File: config.mk
export PLATFORM = asap7
export DESIGN_NAME = resp_scoreboard_flat
export DESIGN_NICKNAME = d
export VERILOG_FILES = /design/src/rtl/resp_sb_pkg.sv /design/src/rtl/resp_sb_if.sv /design/src/rtl/resp_sb_fifo.sv /design/src/rtl/resp_scoreboard.sv /design/src/flat_wrapper.sv
export SDC_FILE = /design/constraint.sdc
export NUM_CORES = 1
export LEC_CHECK = 0
export BUFFER_PORTS_ARGS = -buffer_cell BUFx2_ASAP7_75t_R
export CORE_MARGIN = 1
export CORE_UTILIZATION = 40
export CORNER = TC
export CTS_CLUSTER_SIZE = 20
export DETAILED_ROUTE_END_ITERATION = 7
export PLACE_DENSITY_LB_ADDON = 0.08
export SETUP_SLACK_MARGIN = 20.0
export SLEW_MARGIN = 40
export SYNTH_ARGS = -nofsm -noshare
export SYNTH_HDL_FRONTEND = slang
export SYNTH_SLANG_ARGS = --single-unit
File: constraint.sdc
# times in ps, capacitances in fF
create_clock -name clk_i -period 1260 [get_ports clk_i]
set_input_delay 126 -clock clk_i [delete_from_list [all_inputs] [get_ports clk_i]]
set_output_delay 126 -clock clk_i [all_outputs]
set_load 3 [all_outputs]
File: src/rtl/resp_sb_pkg.sv
// resp_sb_pkg: FSM state encoding, error codes and a saturating increment.
package resp_sb_pkg;
  localparam logic [1:0] S_IDLE = 2'd0;
  localparam logic [1:0] S_WAIT = 2'd1;
  localparam logic [1:0] S_FAIL = 2'd2;
  localparam logic [1:0] ERR_NONE     = 2'd0;
  localparam logic [1:0] ERR_MISMATCH = 2'd1;
  localparam logic [1:0] ERR_UNEXP    = 2'd2;
  localparam logic [1:0] ERR_TIMEOUT  = 2'd3;
  function automatic logic [31:0] sat_inc(input logic [31:0] v, input logic [31:0] max);
    return (v == max) ? v : v + 32'd1;
  endfunction
endpackage

File: src/rtl/resp_sb_if.sv
// resp_sb_if: expected/actual streams and result outputs of the response scoreboard.
interface resp_sb_if #(parameter int WIDTH = 8, parameter int CNT_W = 16);
  logic             clear;
  logic             exp_valid;
  logic [WIDTH-1:0] exp_data;
  logic             exp_ready;
  logic             act_valid;
  logic [WIDTH-1:0] act_data;
  logic [WIDTH-1:0] mask;
  logic [CNT_W-1:0] match_cnt;
  logic [CNT_W-1:0] miss_cnt;
  logic             err;
  logic [1:0]       err_code;
  logic [WIDTH-1:0] err_exp;
  logic [WIDTH-1:0] err_act;
  logic             idle;
  modport master (
    output clear, exp_valid, exp_data, act_valid, act_data, mask,
    input  exp_ready, match_cnt, miss_cnt, err, err_code, err_exp, err_act, idle
  );
  modport slave (
    input  clear, exp_valid, exp_data, act_valid, act_data, mask,
    output exp_ready, match_cnt, miss_cnt, err, err_code, err_exp, err_act, idle
  );
endinterface

File: src/rtl/resp_sb_fifo.sv
// resp_sb_fifo: synchronous FIFO; pointers carry an extra wrap bit to tell full from empty.
module resp_sb_fifo #(
    parameter int WIDTH = 8,
    parameter int DEPTH = 16
) (
    input  logic             clk_i,
    input  logic             rst_i,
    input  logic             flush,
    input  logic             push,
    input  logic             pop,
    input  logic [WIDTH-1:0] wdata,
    output logic [WIDTH-1:0] head,
    output logic             full,
    output logic             empty
);
    localparam int AW = $clog2(DEPTH);
    localparam logic [AW:0] ONE = 1;
    logic [AW:0]      wr_ptr, rd_ptr;
    logic [WIDTH-1:0] mem [DEPTH];

    always_ff @(posedge clk_i or posedge rst_i)
        if (rst_i) begin
            wr_ptr <= '0;
            rd_ptr <= '0;
        end else if (flush) begin
            wr_ptr <= '0;
            rd_ptr <= '0;
        end else begin
            if (push) wr_ptr <= wr_ptr + ONE;
            if (pop) rd_ptr <= rd_ptr + ONE;
        end

    always_ff @(posedge clk_i)
        if (push) mem[wr_ptr[AW-1:0]] <= wdata;

    assign head  = mem[rd_ptr[AW-1:0]];
    assign empty = wr_ptr == rd_ptr;
    assign full  = (wr_ptr ^ rd_ptr) == {1'b1, {AW{1'b0}}};
endmodule

File: src/rtl/resp_scoreboard.sv
// resp_scoreboard: in-order compare of a DUT output stream against queued expected words,
// with match/miss counters, first-error capture and a WAIT-state inactivity timeout.
module resp_scoreboard
    import resp_sb_pkg::*;
#(
    parameter int WIDTH   = 8,
    parameter int DEPTH   = 16,
    parameter int TIMEOUT = 1024,
    parameter int CNT_W   = 16
) (
    input logic    clk_i,
    input logic    rst_i,
    resp_sb_if.slave sb
);
    localparam int TW = $clog2(TIMEOUT) + 1;
    localparam logic [31:0] CMAX = 32'({CNT_W{1'b1}});
    logic [1:0]       state, state_nx;
    logic [TW-1:0]    tmo_cnt;
    logic [WIDTH-1:0] head;
    logic             full, empty, push, pop, hit, mis, unexp, tmo;

    resp_sb_fifo #(.WIDTH(WIDTH), .DEPTH(DEPTH)) u_fifo (
        .clk_i(clk_i), .rst_i(rst_i), .flush(sb.clear), .push(push), .pop(pop),
        .wdata(sb.exp_data), .head(head), .full(full), .empty(empty)
    );

    assign sb.exp_ready = !full;
    assign sb.idle      = state == S_IDLE;
    assign push  = sb.exp_valid & !full & !sb.clear;
    assign pop   = sb.act_valid & !empty & !sb.clear;
    assign hit   = sb.act_valid & !empty;
    assign mis   = hit & (((sb.act_data ^ head) & sb.mask) != '0);
    assign unexp = sb.act_valid & empty;
    // Activity always wins over an expiring timer in the same cycle.
    assign tmo   = (state == S_WAIT) & !sb.act_valid & (tmo_cnt == TW'(TIMEOUT - 1));

    always_comb
        state_nx = (state == S_FAIL || mis || unexp || tmo) ? S_FAIL : empty ? S_IDLE : S_WAIT;

    always_ff @(posedge clk_i or posedge rst_i)
        if (rst_i) begin
            state        <= S_IDLE;
            tmo_cnt      <= '0;
            sb.match_cnt <= '0;
            sb.miss_cnt  <= '0;
            sb.err       <= 1'b0;
            sb.err_code  <= ERR_NONE;
            sb.err_exp   <= '0;
            sb.err_act   <= '0;
        end else if (sb.clear) begin
            state        <= S_IDLE;
            tmo_cnt      <= '0;
            sb.match_cnt <= '0;
            sb.miss_cnt  <= '0;
            sb.err       <= 1'b0;
            sb.err_code  <= ERR_NONE;
            sb.err_exp   <= '0;
            sb.err_act   <= '0;
        end else begin
            state   <= state_nx;
            tmo_cnt <= (state != S_WAIT || sb.act_valid || state_nx != state) ? '0 : tmo_cnt + TW'(1);
            if (hit && !mis) sb.match_cnt <= CNT_W'(sat_inc(32'(sb.match_cnt), CMAX));
            if (mis || unexp) sb.miss_cnt <= CNT_W'(sat_inc(32'(sb.miss_cnt), CMAX));
            // Only the first error is recorded; later ones still count as misses.
            if (!sb.err && (mis || unexp || tmo)) begin
                sb.err      <= 1'b1;
                sb.err_code <= mis ? ERR_MISMATCH : unexp ? ERR_UNEXP : ERR_TIMEOUT;
                sb.err_exp  <= unexp ? '0 : head;
                sb.err_act  <= tmo ? '0 : sb.act_data;
            end
        end
endmodule

File: src/flat_wrapper.sv
// flat-port wrapper written by rule: the top's interface ports become plain ports
module resp_scoreboard_flat import resp_sb_pkg::*;
#(
    parameter int WIDTH   = 8,
    parameter int DEPTH   = 16,
    parameter int TIMEOUT = 1024,
    parameter int CNT_W   = 16
)
  (clk_i, rst_i, sb_clear, sb_exp_valid, sb_exp_data, sb_act_valid, sb_act_data, sb_mask, sb_exp_ready, sb_match_cnt, sb_miss_cnt, sb_err, sb_err_code, sb_err_exp, sb_err_act, sb_idle);
  resp_sb_if #(.WIDTH(WIDTH), .CNT_W(CNT_W)) sb_i ();
  input logic clk_i;
  input logic rst_i;
  input wire logic [$bits(sb_i.clear)-1:0] sb_clear;
  input wire logic [$bits(sb_i.exp_valid)-1:0] sb_exp_valid;
  input wire logic [$bits(sb_i.exp_data)-1:0] sb_exp_data;
  input wire logic [$bits(sb_i.act_valid)-1:0] sb_act_valid;
  input wire logic [$bits(sb_i.act_data)-1:0] sb_act_data;
  input wire logic [$bits(sb_i.mask)-1:0] sb_mask;
  output wire logic [$bits(sb_i.exp_ready)-1:0] sb_exp_ready;
  output wire logic [$bits(sb_i.match_cnt)-1:0] sb_match_cnt;
  output wire logic [$bits(sb_i.miss_cnt)-1:0] sb_miss_cnt;
  output wire logic [$bits(sb_i.err)-1:0] sb_err;
  output wire logic [$bits(sb_i.err_code)-1:0] sb_err_code;
  output wire logic [$bits(sb_i.err_exp)-1:0] sb_err_exp;
  output wire logic [$bits(sb_i.err_act)-1:0] sb_err_act;
  output wire logic [$bits(sb_i.idle)-1:0] sb_idle;
  assign sb_i.clear = sb_clear;
  assign sb_i.exp_valid = sb_exp_valid;
  assign sb_i.exp_data = sb_exp_data;
  assign sb_i.act_valid = sb_act_valid;
  assign sb_i.act_data = sb_act_data;
  assign sb_i.mask = sb_mask;
  assign sb_exp_ready = sb_i.exp_ready;
  assign sb_match_cnt = sb_i.match_cnt;
  assign sb_miss_cnt = sb_i.miss_cnt;
  assign sb_err = sb_i.err;
  assign sb_err_code = sb_i.err_code;
  assign sb_err_exp = sb_i.err_exp;
  assign sb_err_act = sb_i.err_act;
  assign sb_idle = sb_i.idle;
  resp_scoreboard #(.WIDTH(WIDTH), .DEPTH(DEPTH), .TIMEOUT(TIMEOUT), .CNT_W(CNT_W)) u_core (.clk_i(clk_i), .rst_i(rst_i), .sb(sb_i));
endmodule
File: asap7_excerpts/config.mk
# Excerpt of asap7/config.mk
# The design's config.mk overrides what is set with ?=.
export DONT_USE_CELLS          = *x1p*_ASAP7* *xp*_ASAP7*
export DONT_USE_CELLS          += SDF* ICG*
export PLACE_DENSITY ?= 0.60
export MIN_ROUTING_LAYER       ?= M2
export MIN_CLK_ROUTING_LAYER   ?= M4
export MAX_ROUTING_LAYER       ?= M7
File: asap7_excerpts/tech.lef
# Excerpt of asap7/lef/asap7_tech_1x_201209.lef
LAYER M1
  TYPE ROUTING ;
  DIRECTION VERTICAL ;
  PITCH 0.036 ;
  WIDTH 0.018 ;
END M1
LAYER M2
  TYPE ROUTING ;
  DIRECTION HORIZONTAL ;
  WIDTH 0.018 ;
  PITCH 0.045 0.036 ;
END M2
LAYER M3
  TYPE ROUTING ;
  DIRECTION VERTICAL ;
  PITCH 0.036 ;
  WIDTH 0.018 ;
END M3
LAYER M4
  TYPE ROUTING ;
  DIRECTION HORIZONTAL ;
  PITCH 0.048 ;
  WIDTH 0.024 ;
END M4
LAYER M5
  TYPE ROUTING ;
  DIRECTION VERTICAL ;
  PITCH 0.048 ;
  WIDTH 0.024 ;
END M5
LAYER M6
  TYPE ROUTING ;
  DIRECTION HORIZONTAL ;
  PITCH 0.064 ;
  WIDTH 0.032 ;
END M6
LAYER M7
  TYPE ROUTING ;
  DIRECTION VERTICAL ;
  PITCH 0.064 ;
  WIDTH 0.032 ;
  TYPE ROUTING ;
  DIRECTION VERTICAL ;
END M7
# Excerpt of asap7/lef/asap7sc7p5t_28_R_1x_220121a.lef
SITE asap7sc7p5t
  CLASS CORE ;
  SIZE 0.054 BY 0.270 ;
END asap7sc7p5t
File: asap7_excerpts/setRC.tcl
# Excerpt of asap7/setRC.tcl
# kohm/um and fF/um, for estimates until the routed wires are extracted.
set_layer_rc -layer M2 -resistance 4.62311E-02 -capacitance 1.84542E-01
set_layer_rc -layer M3 -resistance 3.63251E-02 -capacitance 1.53955E-01
set_layer_rc -layer M4 -resistance 2.03083E-02 -capacitance 1.89434E-01
set_layer_rc -layer M5 -resistance 1.93005E-02 -capacitance 1.71593E-01
set_layer_rc -layer M6 -resistance 1.18619E-02 -capacitance 1.76146E-01
set_layer_rc -layer M7 -resistance 1.25311E-02 -capacitance 1.47030E-01
set_wire_rc -signal -resistance 3.23151E-02 -capacitance 1.73323E-01
set_wire_rc -clock -resistance 5.13971E-02 -capacitance 1.44549E-01
File: asap7_excerpts/cells.lib
/* An excerpt, not the whole library; the values are those that the flow read. It holds, for a
   selection of cell families, the type with the most instances after synthesis of run 1. It also
   covers part of the worst setup path after layout of run 1. Some of that path's arcs have their
   delay table, with only the index points near the path's slews and loads. Of an arc's conditions,
   only those that set its delay on the path are kept. The other tables are samples, cut to their
   first index points. Units and nominal conditions, the same in each file, are given once. Other
   cells, attributes and tables are omitted. */
/* asap7/lib/NLDM/asap7sc7p5t_AO_RVT_TT_nldm_211120.lib.gz */
library (asap7sc7p5t_AO_RVT_TT_nldm_211120) {
  delay_model : table_lookup;
  capacitive_load_unit (1,ff);
  leakage_power_unit : "1pW";
  time_unit : "1ps";
  voltage_unit : "1V";
  nom_temperature : 25;
  nom_voltage : 0.7;
  operating_conditions (PVT_0P7V_25C) {
    process : 1;
    temperature : 25;
    voltage : 0.7;
  }
  lu_table_template (delay_template_7x7_x1) {
    variable_1 : input_net_transition;
    variable_2 : total_output_net_capacitance;
  }
  cell (AO32x1_ASAP7_75t_R) {
    area : 0.11664;
    pin (Y) {
      direction : output;
      function : "(A1 * A2 * A3) + (B1 * B2)";
      timing () {
        related_pin : "B2";
        timing_sense : positive_unate;
        timing_type : combinational;
        when : "(A1 * A2 * !A3 * B1)";
        cell_fall (delay_template_7x7_x1) {
          index_1 ("5, 10, 20");
          index_2 ("0.72, 1.44");
          values ( \
            "28.6414, 32.1138", \
            "30.1156, 33.5554", \
            "33.2229, 36.674" \
          );
        }
      }
    }
    pin (A1) {
      direction : input;
      capacitance : 0.502399;
    }
    pin (A2) {
      direction : input;
      capacitance : 0.416872;
    }
    pin (A3) {
      direction : input;
      capacitance : 0.465327;
    }
    pin (B1) {
      direction : input;
      capacitance : 0.443051;
    }
    pin (B2) {
      direction : input;
      capacitance : 0.401133;
    }
  }
}
/* asap7/lib/NLDM/asap7sc7p5t_INVBUF_RVT_TT_nldm_220122.lib.gz */
library (asap7sc7p5t_INVBUF_RVT_TT_nldm_211120) {
  lu_table_template (delay_template_7x7_x1) {
    variable_1 : input_net_transition;
    variable_2 : total_output_net_capacitance;
  }
  cell (BUFx6f_ASAP7_75t_R) {
    area : 0.1458;
    pin (Y) {
      direction : output;
      function : "A";
      timing () {
        related_pin : "A";
        timing_sense : positive_unate;
        timing_type : combinational;
        cell_fall (delay_template_7x7_x1) {
          index_1 ("10, 20, 40");
          index_2 ("46.08, 92.16, 184.32");
          values ( \
            "43.2495, 68.5685, 119.083", \
            "46.7578, 72.028, 122.543", \
            "53.0502, 78.4474, 128.971" \
          );
        }
      }
    }
    pin (A) {
      direction : input;
      capacitance : 1.20287;
    }
  }
  cell (INVx1_ASAP7_75t_R) {
    area : 0.04374;
    leakage_power () {
      value : 51.1588;
    }
    pin (Y) {
      direction : output;
      function : "!A";
    }
    pin (A) {
      direction : input;
      capacitance : 0.619928;
    }
  }
}
/* asap7/lib/NLDM/asap7sc7p5t_OA_RVT_TT_nldm_211120.lib.gz */
library (asap7sc7p5t_OA_RVT_TT_nldm_211120) {
  lu_table_template (delay_template_7x7_x1) {
    variable_1 : input_net_transition;
    variable_2 : total_output_net_capacitance;
  }
  cell (OA33x2_ASAP7_75t_R) {
    area : 0.1458;
    pin (Y) {
      direction : output;
      function : "(A1 * B1) + (A1 * B2) + (A1 * B3) + (A2 * B1) + (A2 * B2) + (A2 * B3) + (A3 * B1) + (A3 * B2) + (A3 * B3)";
      timing () {
        related_pin : "A3";
        timing_sense : positive_unate;
        timing_type : combinational;
        when : "(!A1 * !A2 * B1 * B2 * B3)";
        cell_fall (delay_template_7x7_x1) {
          index_1 ("10, 20, 40, 80");
          index_2 ("1.44, 2.88");
          values ( \
            "40.8138, 45.0999", \
            "43.3018, 47.5896", \
            "49.3225, 53.6053", \
            "60.7115, 65.0972" \
          );
        }
      }
    }
    pin (A1) {
      direction : input;
      capacitance : 0.515753;
    }
    pin (A2) {
      direction : input;
      capacitance : 0.48583;
    }
    pin (A3) {
      direction : input;
      capacitance : 0.550441;
    }
    pin (B1) {
      direction : input;
      capacitance : 0.548862;
    }
    pin (B2) {
      direction : input;
      capacitance : 0.529477;
    }
    pin (B3) {
      direction : input;
      capacitance : 0.585068;
    }
  }
}
/* asap7/lib/NLDM/asap7sc7p5t_SEQ_RVT_TT_nldm_220123.lib */
library (asap7sc7p5t_SEQ_RVT_TT_nldm_220123) {
  power_lut_template (passive_power_template_7x1) {
    variable_1 : input_transition_time;
  }
  cell (DFFHQNx1_ASAP7_75t_R) {
    area : 0.2916;
    leakage_power () {
      value : 229.737;
    }
    pin (QN) {
      direction : output;
      function : "IQN";
    }
    pin (CLK) {
      direction : input;
      capacitance : 0.474736;
      internal_power () {
        when : "(!D * !QN)";
        fall_power (passive_power_template_7x1) {
          index_1 ("5, 10, 20");
          values ( \
            "0.573837, 0.570405, 0.564506" \
          );
        }
      }
    }
    pin (D) {
      direction : input;
      capacitance : 0.558822;
    }
    ff (IQN,IQNN) {
      clocked_on : "CLK";
      next_state : "!D";
    }
  }
}
/* asap7/lib/NLDM/asap7sc7p5t_SIMPLE_RVT_TT_nldm_211120.lib.gz */
library (asap7sc7p5t_SIMPLE_RVT_TT_nldm_211120) {
  lu_table_template (delay_template_7x7_x1) {
    variable_1 : input_net_transition;
    variable_2 : total_output_net_capacitance;
  }
  cell (AND2x2_ASAP7_75t_R) {
    area : 0.08748;
    pin (Y) {
      direction : output;
      function : "(A * B)";
      timing () {
        related_pin : "B";
        timing_sense : positive_unate;
        timing_type : combinational;
        cell_rise (delay_template_7x7_x1) {
          index_1 ("5, 10, 20");
          index_2 ("1.44, 2.88");
          values ( \
            "19.3874, 22.9997", \
            "21.042, 24.6474", \
            "24.0901, 27.6689" \
          );
        }
      }
    }
    pin (A) {
      direction : input;
      capacitance : 0.483326;
    }
    pin (B) {
      direction : input;
      capacitance : 0.526322;
    }
  }
  cell (NAND2x1_ASAP7_75t_R) {
    area : 0.08748;
    leakage_power () {
      value : 91.2355;
    }
    pin (Y) {
      direction : output;
      function : "(!A) + (!B)";
      timing () {
        related_pin : "A";
        timing_sense : negative_unate;
        timing_type : combinational;
        cell_rise (delay_template_7x7_x1) {
          index_1 ("10, 20");
          index_2 ("0.72, 1.44, 2.88");
          values ( \
            "12.0925, 15.154, 20.9162", \
            "15.7507, 18.7545, 24.5881" \
          );
        }
      }
    }
    pin (A) {
      direction : input;
      capacitance : 0.990183;
    }
    pin (B) {
      direction : input;
      capacitance : 0.990331;
    }
  }
}
## The excerpt's cells in the synthesized netlist of run 1

Instances and area:

| cell type | count | area (sq um) |
|---|---|---|
| NAND2x1 | 165 | 14.434 |
| DFFHQNx1 | 128 | 37.325 |
| INVx1 | 101 | 4.418 |
| AND2x2 | 41 | 3.587 |
| OA33x2 | 9 | 1.312 |
| AO32x1 | 6 | 0.700 |
| BUFx6f | 5 | 0.729 |
| other types (37) | 597 | 81.313 |
| all cells | 1052 | 143.817 |

## Slew, load and delay along the final worst setup path of run 1

With extracted wires. A load is pins plus wire; the timer also models wire resistance, so a delay can differ from the table's value at that load.

| launch | value |
|---|---|
| kind | reg-to-reg |
| clock arrival at the launching flip-flop | 97.0 ps |

Arcs:

| cell type | pins | edge in and out | wire delay to the input (ps) | input slew (ps) | fanout | output load (fF) | cell delay (ps) |
|---|---|---|---|---|---|---|---|
| DFFASRHQNx1 | CLK -> QN | rise -> fall | 0.0 | 14.6 | 2 | 3.07 | 71.3 |
| BUFx6f | A -> Y | fall -> fall | 0.3 | 39.8 | 69 | 56.54 | 38.6 |
| OA211x2 | C -> Y | fall -> fall | 44.8 | 153.4 | 1 | 2.03 | 86.4 |
| OA33x2 | A3 -> Y | fall -> fall | 0.7 | 22.2 | 1 | 1.14 | 43.1 |
| NAND2x1 | A -> Y | fall -> rise | 0.1 | 15.6 | 2 | 2.88 | 22.8 |
| XNOR2x2 | B -> Y | rise -> fall | 0.5 | 32.9 | 1 | 0.55 | 38.5 |
| AO32x1 | B2 -> Y | fall -> fall | 0.1 | 8.9 | 1 | 0.65 | 29.4 |
| OR4x1 | C -> Y | fall -> fall | 0.1 | 11.3 | 11 | 9.38 | 69.4 |
| OAI21x1 | A2 -> Y | fall -> rise | 2.9 | 77.7 | 20 | 17.05 | 91.5 |
| XNOR2x2 | B -> Y | rise -> rise | 4.9 | 164.4 | 1 | 0.62 | 50.3 |
| AND2x2 | B -> Y | rise -> rise | 0.0 | 13.5 | 1 | 0.65 | 20.1 |

| end of the path | value |
|---|---|
| arrival | 712.7 ps |
| required time | 1340.4 ps |
| setup slack | 627.6 ps |

==> results.sh, run 1 <==
export IMPL_post_drt_wl_per_cell_um=2.41
export IMPL_drv_cap=0
export IMPL_slew_viol_final=0
export IMPL_fin_crit_ps=632
export IMPL_fin_cells=1323
export IMPL_worstSetupEndpointType="flop"
export IMPL_p_leak_nw=137
export IMPL_synthArstFlopShare=0.366
export IMPL_peakVddDrop_mv=0.719
export IMPL_portBuffers=81
export IMPL_cp_slowest_cell="OAI21x1"
export IMPL_dp_cells=1273
export IMPL_cts_hold_fix_buffers=0
export IMPL_cts_sinks=202
export IMPL_fin_crit_sh=0.502
export IMPL_io_pins=82
export IMPL_slowest_delay_ps=92
export IMPL_multi_input_area_um2=67.4
export IMPL_core_area_um2=352
export IMPL_die_area_um2=439
export IMPL_track_usage=0.0865
export IMPL_layout_drive_gt1_share=0.336
export IMPL_yosysTopAreaCellShare=0.260
export IMPL_antennaDiodeCount=0
export IMPL_via_per_inst=7.34
export IMPL_syn_to_final_growth_pct=10.1
export IMPL_highest_layer="M5"
export IMPL_hold_viol_final=0
export IMPL_cts_tree="built"
export IMPL_routed_wl_m3_um=1440
export IMPL_powerDensity_nw_per_um2=2990
export IMPL_n_fill_cell=1857
export IMPL_wl_m2_um=1400
export IMPL_relSlewSlack=0.434
export IMPL_path_buf_inv=1
export IMPL_path_cells="BUFx6f -> OA211x2 -> OA33x2 -> NAND2x1 -> XNOR2x2 -> AO32x1 -> OR4x1 -> OAI21x1 -> XNOR2x2 -> AND2x2"
export IMPL_clk_pin_slew_ps=16
export IMPL_crit_family="compound AO/OA/AOI/OAI gates"
export IMPL_drtAntennaViolNets=0
export IMPL_routabilityCongestion=0.544
export IMPL_dr_wl_m4_um=278
export IMPL_grt_max_degree=70
export IMPL_rows=69
export IMPL_dr_pass1_iters=4
export IMPL_fmax_mhz=1580
export IMPL_grt_setup_unrepaired="false"
export IMPL_cts_root_buf="BUFx4"
export IMPL_clk_insertion_delay_late_ps=100
export IMPL_netlist_top_cells_count="NAND2x1, DFFHQNx1, INVx1"
export IMPL_synthCells=1052
export IMPL_htreeDepth=1
export IMPL_initial_utilization=0.408
export IMPL_drt_iter0_drc=213
export IMPL_netlist_area_um2=144
export IMPL_regArea_um2=65.4
export IMPL_ys_top_cells_by_area="DFFHQNx1, DFFASRHQNx1, NAND2x1, OA21x2, OA211x2"
export IMPL_critPathRequiredTime_ps=1340
export IMPL_cts_made_buffers=26
export IMPL_synth_seq_area_share=0.455
export IMPL_synth_largest_area_cell="DFFHQNx1"
export IMPL_worstMarginPinSlew_ps=181
export IMPL_hold_path_class="input pin to flop"
export IMPL_crit_type="flop to flop"
export IMPL_vias=9706
export IMPL_grt_overflow=0
export IMPL_routed_wl_um=3180
export IMPL_finalClockSkew_ps=8.65
export IMPL_cp_common_cell="XNOR2x2"
export IMPL_postCtsSetupRepairBufs=0
export IMPL_cts_resized=0
export IMPL_status="complete, no violations"
export IMPL_synth_most_common_cell="NAND2x1"
export IMPL_critPathLaunchType="flop"
export IMPL_avgSynthCellArea_um2=0.137
export IMPL_ys_warn_count=1
export IMPL_ys_flop_type="DFFHQNx1"
export IMPL_drc_errors=0
export IMPL_fin_nets=1194
export IMPL_cp_max_fo=69
export IMPL_cts_buffer_depth=3
export IMPL_finalSetupViolCount=0
export IMPL_ys_seq_elements=202
export IMPL_fp_dieW_um=21.0
export IMPL_detailed_place_hpwl_um=2150
export IMPL_tns_ps=0
export IMPL_final_util=0.450
export IMPL_worstPathArrival_ps=713
export IMPL_die_h_um=21.0
export IMPL_synth_cell_type_count=44
export IMPL_grt_pass1_vias=8434
export IMPL_grt_pass1_wl_um=4790
## placed cells by master (no fill, tap or decap), drive strengths merged
cell,instances
OR3,33
DFFHQN,128
AO22,10
AND5,2
OR4,10
AO21,65
OR2,22
AO221,2
OA33,9
AND3,27
AO32,6
NAND2,165
OAI21,27
BUF,135
XNOR2,19
OA21,93
OA211,53
AOI22,8
NOR3,2
TIEHI,74
AOI221,1
AND2,42
NAND3,1
OR5,1
AO33,4
AOI21,4
AND4,2
DFFASRHQN,74
INV,105
NOR2,49
OAI22,3
AO211,1
XOR2,8
## power breakdown
part / internal (mW) / switching (mW) / total (mW)
Sequential: 0.187 / 0.0113 / 0.198
Combinational: 0.0533 / 0.0573 / 0.111
Clock: 0.0942 / 0.0697 / 0.164
Total: 0.334 / 0.138 / 0.473
## path summary, 6_finish.rpt
| path | startpoint | end | slack, ps | cells past startpoint |
|---|---|---|---|---|
| setup / recovery | u_core.u_fifo.rd_ptr[0] | u_core.sb.miss_cnt[0] | 628 | 10 |
| hold / removal | sb_act_data[2] | u_core.sb.err_act[2] | 47 | 2 |
| setup reg to reg | u_core.u_fifo.rd_ptr[0] | u_core.sb.miss_cnt[0] | 628 | 10 |
| hold reg to reg | u_core.sb.err_exp[4] | u_core.sb.err_exp[4] | 57 | 1 |
| max in group asynchronous | rst_i | u_core.tmo_cnt[9] | 1059 | 3 |
| min in group asynchronous | rst_i | u_core.sb.err_code[0] | 48 | 2 |
## flip-flops by register name, summed over array words and instances (netlist names)
register,flops
u_core.sb.err,1
u_core.u_fifo.mem,128
u_core.sb.err_code,2
u_core.sb.miss_cnt,16
u_core.u_fifo.rd_ptr,5
u_core.tmo_cnt,11
u_core.sb.match_cnt,16
u_core.state,2
u_core.u_fifo.wr_ptr,5
u_core.sb.err_exp,8
u_core.sb.err_act,8
## cells by family (layout without fill, tap and decap cells)
kind of cell,count (synthesis),after routing,share of synthesized area
simple gates,356,356,0.220
compound gates,286,286,0.218
flops,202,202,0.455
buf+inv,180,240,0.0764
xor+xnor,27,27,0.0303
other cells,1,74,0.000304
## per-stage QoR
stage / hold WS [ps] / power (mW) / worst slack (ps) / instance area, µm²
6_report: 47.0 / 0.473 / 628 / 158
5_1_grt: 39.9 / 0.489 / 613 / 158
4_1_cts: 42.1 / 0.475 / 615 / 158
3_5_place_dp: 57.9 / 0.313 / 615 / 151
3_3_place_gp: 57.8 / 0.313 / 622 / 151
2_1_floorplan: 55.2 / 0.298 / 784 / 147
## per-layer routing
layer	global-route usage	up-vias
M1	-	3655
M2	0.224	5540
M3	0.162	451
M4	0.0198	60
M5	0.0175	0
M6	0	0
M7	0	-
## final cells by class
cell class / instances / share of cell area
multi-input combinational: 669 / 0.426
tap: 138 / 0.0254
clock inverter: 1 / 0.000276
inverter: 104 / 0.0293
timing repair buffer: 88 / 0.0445
sequential: 202 / 0.413
tie: 74 / 0.0204
clock buffer: 47 / 0.0415
Note: power is estimated with default switching activity, not from simulation.
==> run 2, diff against run 1 <==
--- a/config.mk
+++ b/config.mk
@@ -5,6 +5,7 @@
 export SDC_FILE = /design/constraint.sdc
 export NUM_CORES = 1
 export LEC_CHECK = 0
+export ABC_AREA = 1
 export BUFFER_PORTS_ARGS = -buffer_cell BUFx2_ASAP7_75t_R
 export CORE_MARGIN = 1
 export CORE_UTILIZATION = 40
==> constraint.sdc (replaced) <==
# times in ps, capacitances in fF
create_clock -name clk_i -period 530 [get_ports clk_i]
set_input_delay 53 -clock clk_i [delete_from_list [all_inputs] [get_ports clk_i]]
set_output_delay 53 -clock clk_i [all_outputs]
set_load 3 [all_outputs]
==> run 2 against run 1 <==
  * Critical path type unchanged
  * Via count is 29% higher
  * Synthesized area is 27% higher
  * Global-route usage is 0.43 points higher
  * Flip-flop and latch count stayed put
  * The flow now finishes with violations (negative hold slack)
  * Largest cell class unchanged
  * Combinational power grew to 3.1 times the previous value
  * Core utilization is 0.28 points lower
  * Clock power is 140% higher
  * First-iteration DRC count is 3.8% higher
==> results.sh, run 2 <==
export IMPL_hold_path_class="input pin to asynchronous set/reset pin"
export IMPL_drv_cap=0
export IMPL_relSlewSlack=0.462
export IMPL_critPathRequiredTime_ps=605
export IMPL_combPwrFrac=0.292
export IMPL_grt_pass1_wl_um=6340
export IMPL_fmax_mhz=2050
export IMPL_die_area_um2=547
export IMPL_synth_largest_area_cell="DFFHQNx1"
export IMPL_via_per_inst=7.03
export IMPL_routed_wl_um=4200
export IMPL_p_int_uw=778
export IMPL_routed_wl_m3_um=2020
export IMPL_fin_ws_ps=42.3
export IMPL_initial_utilization=0.407
export IMPL_cts_hold_fix_buffers=0
export IMPL_synth_cell_type_count=32
export IMPL_die_h_um=23.4
export IMPL_syn_to_final_growth_pct=9.76
export IMPL_timing_rr_start="u_core.u_fifo.rd_ptr[0]"
export IMPL_track_usage=0.0908
export IMPL_worstPathArrival_ps=562
export IMPL_layout_common_cells="NOR2x1, INVx1, NAND2x1"
export IMPL_largest_register_ff_count=128
export IMPL_cts_root_buf="BUFx8"
export IMPL_cts_tree="built"
export IMPL_layout_commonest_cell="NOR2x1"
export IMPL_status="complete, but fails checks"
export IMPL_core_area_um2=449
export IMPL_ys_top_cells_by_area="DFFHQNx1, DFFASRHQNx1, NOR2x1, OAI21x1, NAND2x1"
export IMPL_fin_crit_sh=0.920
export IMPL_power_switching_uw=411
export IMPL_cp_max_fo=42
export IMPL_avgSynthCellArea_um2=0.124
export IMPL_dr_pass1_iters=3
export IMPL_finalClockSkew_ps=8.29
export IMPL_io_pins=82
export IMPL_violations="negative hold slack"
export IMPL_detailed_place_hpwl_um=2920
export IMPL_netlist_area_um2=183
export IMPL_hold_viol_final=1
export IMPL_ys_seq_elements=202
export IMPL_clk_insertion_delay_late_ps=84
export IMPL_switching_share=0.346
export IMPL_antennaDiodeCount=0
export IMPL_powerDensity_nw_per_um2=5920
export IMPL_rows=78
export IMPL_routabilityCongestion=0.568
export IMPL_slowest_delay_ps=83
export IMPL_clk_pin_slew_ps=15
export IMPL_p_leak_nw=174
export IMPL_p_clk_frac=0.325
export IMPL_grt_overflow=0
export IMPL_p_seq_frac=0.383
export IMPL_grt_max_degree=84
export IMPL_yosysTopAreaCellShare=0.204
export IMPL_fp_dieW_um=23.4
export IMPL_dr_wl_m4_um=247
export IMPL_fin_nets=1645
export IMPL_ff2ff_setup_slack_ps=42
export IMPL_synthCells=1481
export IMPL_post_drt_wl_per_cell_um=2.36
export IMPL_vias=12500
export IMPL_synth_most_common_cell="NOR2x1"
export IMPL_netlist_top_cells_count="NOR2x1, INVx1, NAND2x1"
export IMPL_path_cells="BUFx24 -> NOR2x1 -> INVx1 -> AOI21x1 -> OAI21x1 -> AOI21x1 -> NOR3x1 -> OAI21x1 -> NAND2x1 -> NOR2x1 -> AND3x1 -> AOI21x1 -> BUFx3 -> NAND2x1 -> OAI21x1"
export IMPL_portBuffers=81
export IMPL_worstSetupEndpointType="flop"
export IMPL_ys_warn_count=1
export IMPL_htreeDepth=1
export IMPL_grt_pass1_vias=11000
export IMPL_grt_setup_unrepaired="false"
export IMPL_ys_flop_type="DFFHQNx1"
export IMPL_finalSetupViolCount=0
export IMPL_wl_m2_um=1880
export IMPL_cts_made_buffers=14
export IMPL_crit_type="flop to flop"
export IMPL_cts_buffer_depth=3
export IMPL_tns_ps=0
export IMPL_synthArstFlopShare=0.366
export IMPL_synth_seq_area_share=0.357
export IMPL_fin_crit_ps=488
export IMPL_layout_drive_gt1_share=0.202
export IMPL_worstMarginPinSlew_ps=172
export IMPL_peakVddDrop_mv=3.17
export IMPL_slew_viol_final=0
export IMPL_worst_r2r_endpoint="u_core.sb.match_cnt[8]"
export IMPL_drt_iter0_drc=221
export IMPL_pre_cts_slack_ps=18.5
export IMPL_drtAntennaViolNets=0
export IMPL_cp_slowest_cell="DFFASRHQNx1"
export IMPL_drc_errors=0
export IMPL_cts_sinks=202
export IMPL_hold_slack_ps=-0.178
export IMPL_critPathLaunchType="flop"
export IMPL_reg2reg_depth=15
-- run 2: cell types whose count changed in the layout (fill, tap and decap cells not counted), sizes merged, moves of 27 or more --
| cell | change |
|---|---|
| AOI21 | +104 |
| INV | +100 |
| NAND3 | +27 |
| NOR2 | +170 |
| OA211 | -53 |
| OAI21 | +122 |
-- run 2: kinds of logic (layout without fill, tap and decap cells) --
| family | after synthesis | count (layout) | synth area share |
|---|---|---|---|
| XOR/XNOR | 14 | 14 | 0.0123 |
| flip-flops | 202 | 202 | 0.357 |
| buffers and inverters | 296 | 364 | 0.0971 |
| AO/OA/AOI/OAI | 416 | 416 | 0.247 |
| AND/OR/NAND/NOR | 552 | 553 | 0.286 |
| other | 1 | 74 | 0.000239 |
-- run 2: what timing repair did --
action | 4_1_cts | 5_1_grt
resized for setup | 1 | 7
pin swaps | 0 | 4
setup buffers | 0 | 16
gates cloned | 0 | 2
setup endpoints to repair | 9 | 125
-- run 2: per-layer routing --
layer	track usage	up-vias	share of wire
M1	-	4886	-
M2	0.232	7102	0.45
M3	0.181	469	0.48
M4	0.0164	52	0.059
M5	0.0110	0	0.013
M6	0	0	0
M7	0	-	0
-- run 2: worst max path at each step --
stage	from	endpoint
detailed placement	u_core.u_fifo.rd_ptr[0]	u_core.sb.miss_cnt[14]
floorplan	u_core.u_fifo.rd_ptr[0]	u_core.sb.err_act[3]
finish	u_core.u_fifo.rd_ptr[0]	u_core.sb.match_cnt[8]
global route	u_core.u_fifo.rd_ptr[0]	u_core.sb.miss_cnt[4]
CTS	u_core.u_fifo.rd_ptr[0]	u_core.sb.miss_cnt[0]
global placement	u_core.u_fifo.rd_ptr[0]	u_core.sb.miss_cnt[0]
-- run 2: area by class of cell --
cell class | count | area (µm²)
Clock inverter | 2 | 0.131
Timing Repair Buffer | 138 | 12.6
Multi-Input combinational cell | 983 | 100
Sequential cell | 202 | 65.4
Tie cell | 74 | 3.24
Fill cell | 2409 | 248
Tap cell | 156 | 4.55
Inverter | 203 | 9.16
Clock buffer | 21 | 5.44
-- run 2: worst max-delay path: cells and delay by family, from the launching register on --
| kind | cells | cell delay, ps |
|---|---|---|
| flops | 1 | 83 |
| buf+inv | 3 | 104 |
| compound gates | 6 | 117 |
| simple gates | 6 | 147 |
-- run 2: power groups by stage --
stage	combinational (mW)	sequential [mW]	clock [mW]
finish	0.347	0.456	0.386
global route	0.367	0.456	0.405
CTS	0.338	0.456	0.391
detailed placement	0.338	0.467	0
global placement	0.336	0.467	0
floorplan	0.291	0.465	0
-- run 2: stage by stage --
stage	total power [mW]	utilization	instance area [µm²]	cells
after detailed placement	0.805	0.429	193	1738
final	1.19	0.447	201	1779
after CTS	1.19	0.442	199	1761
after global placement	0.803	0.428	192	1736
after floorplan	0.756	-	186	1554
after global routing	1.23	0.447	201	1779
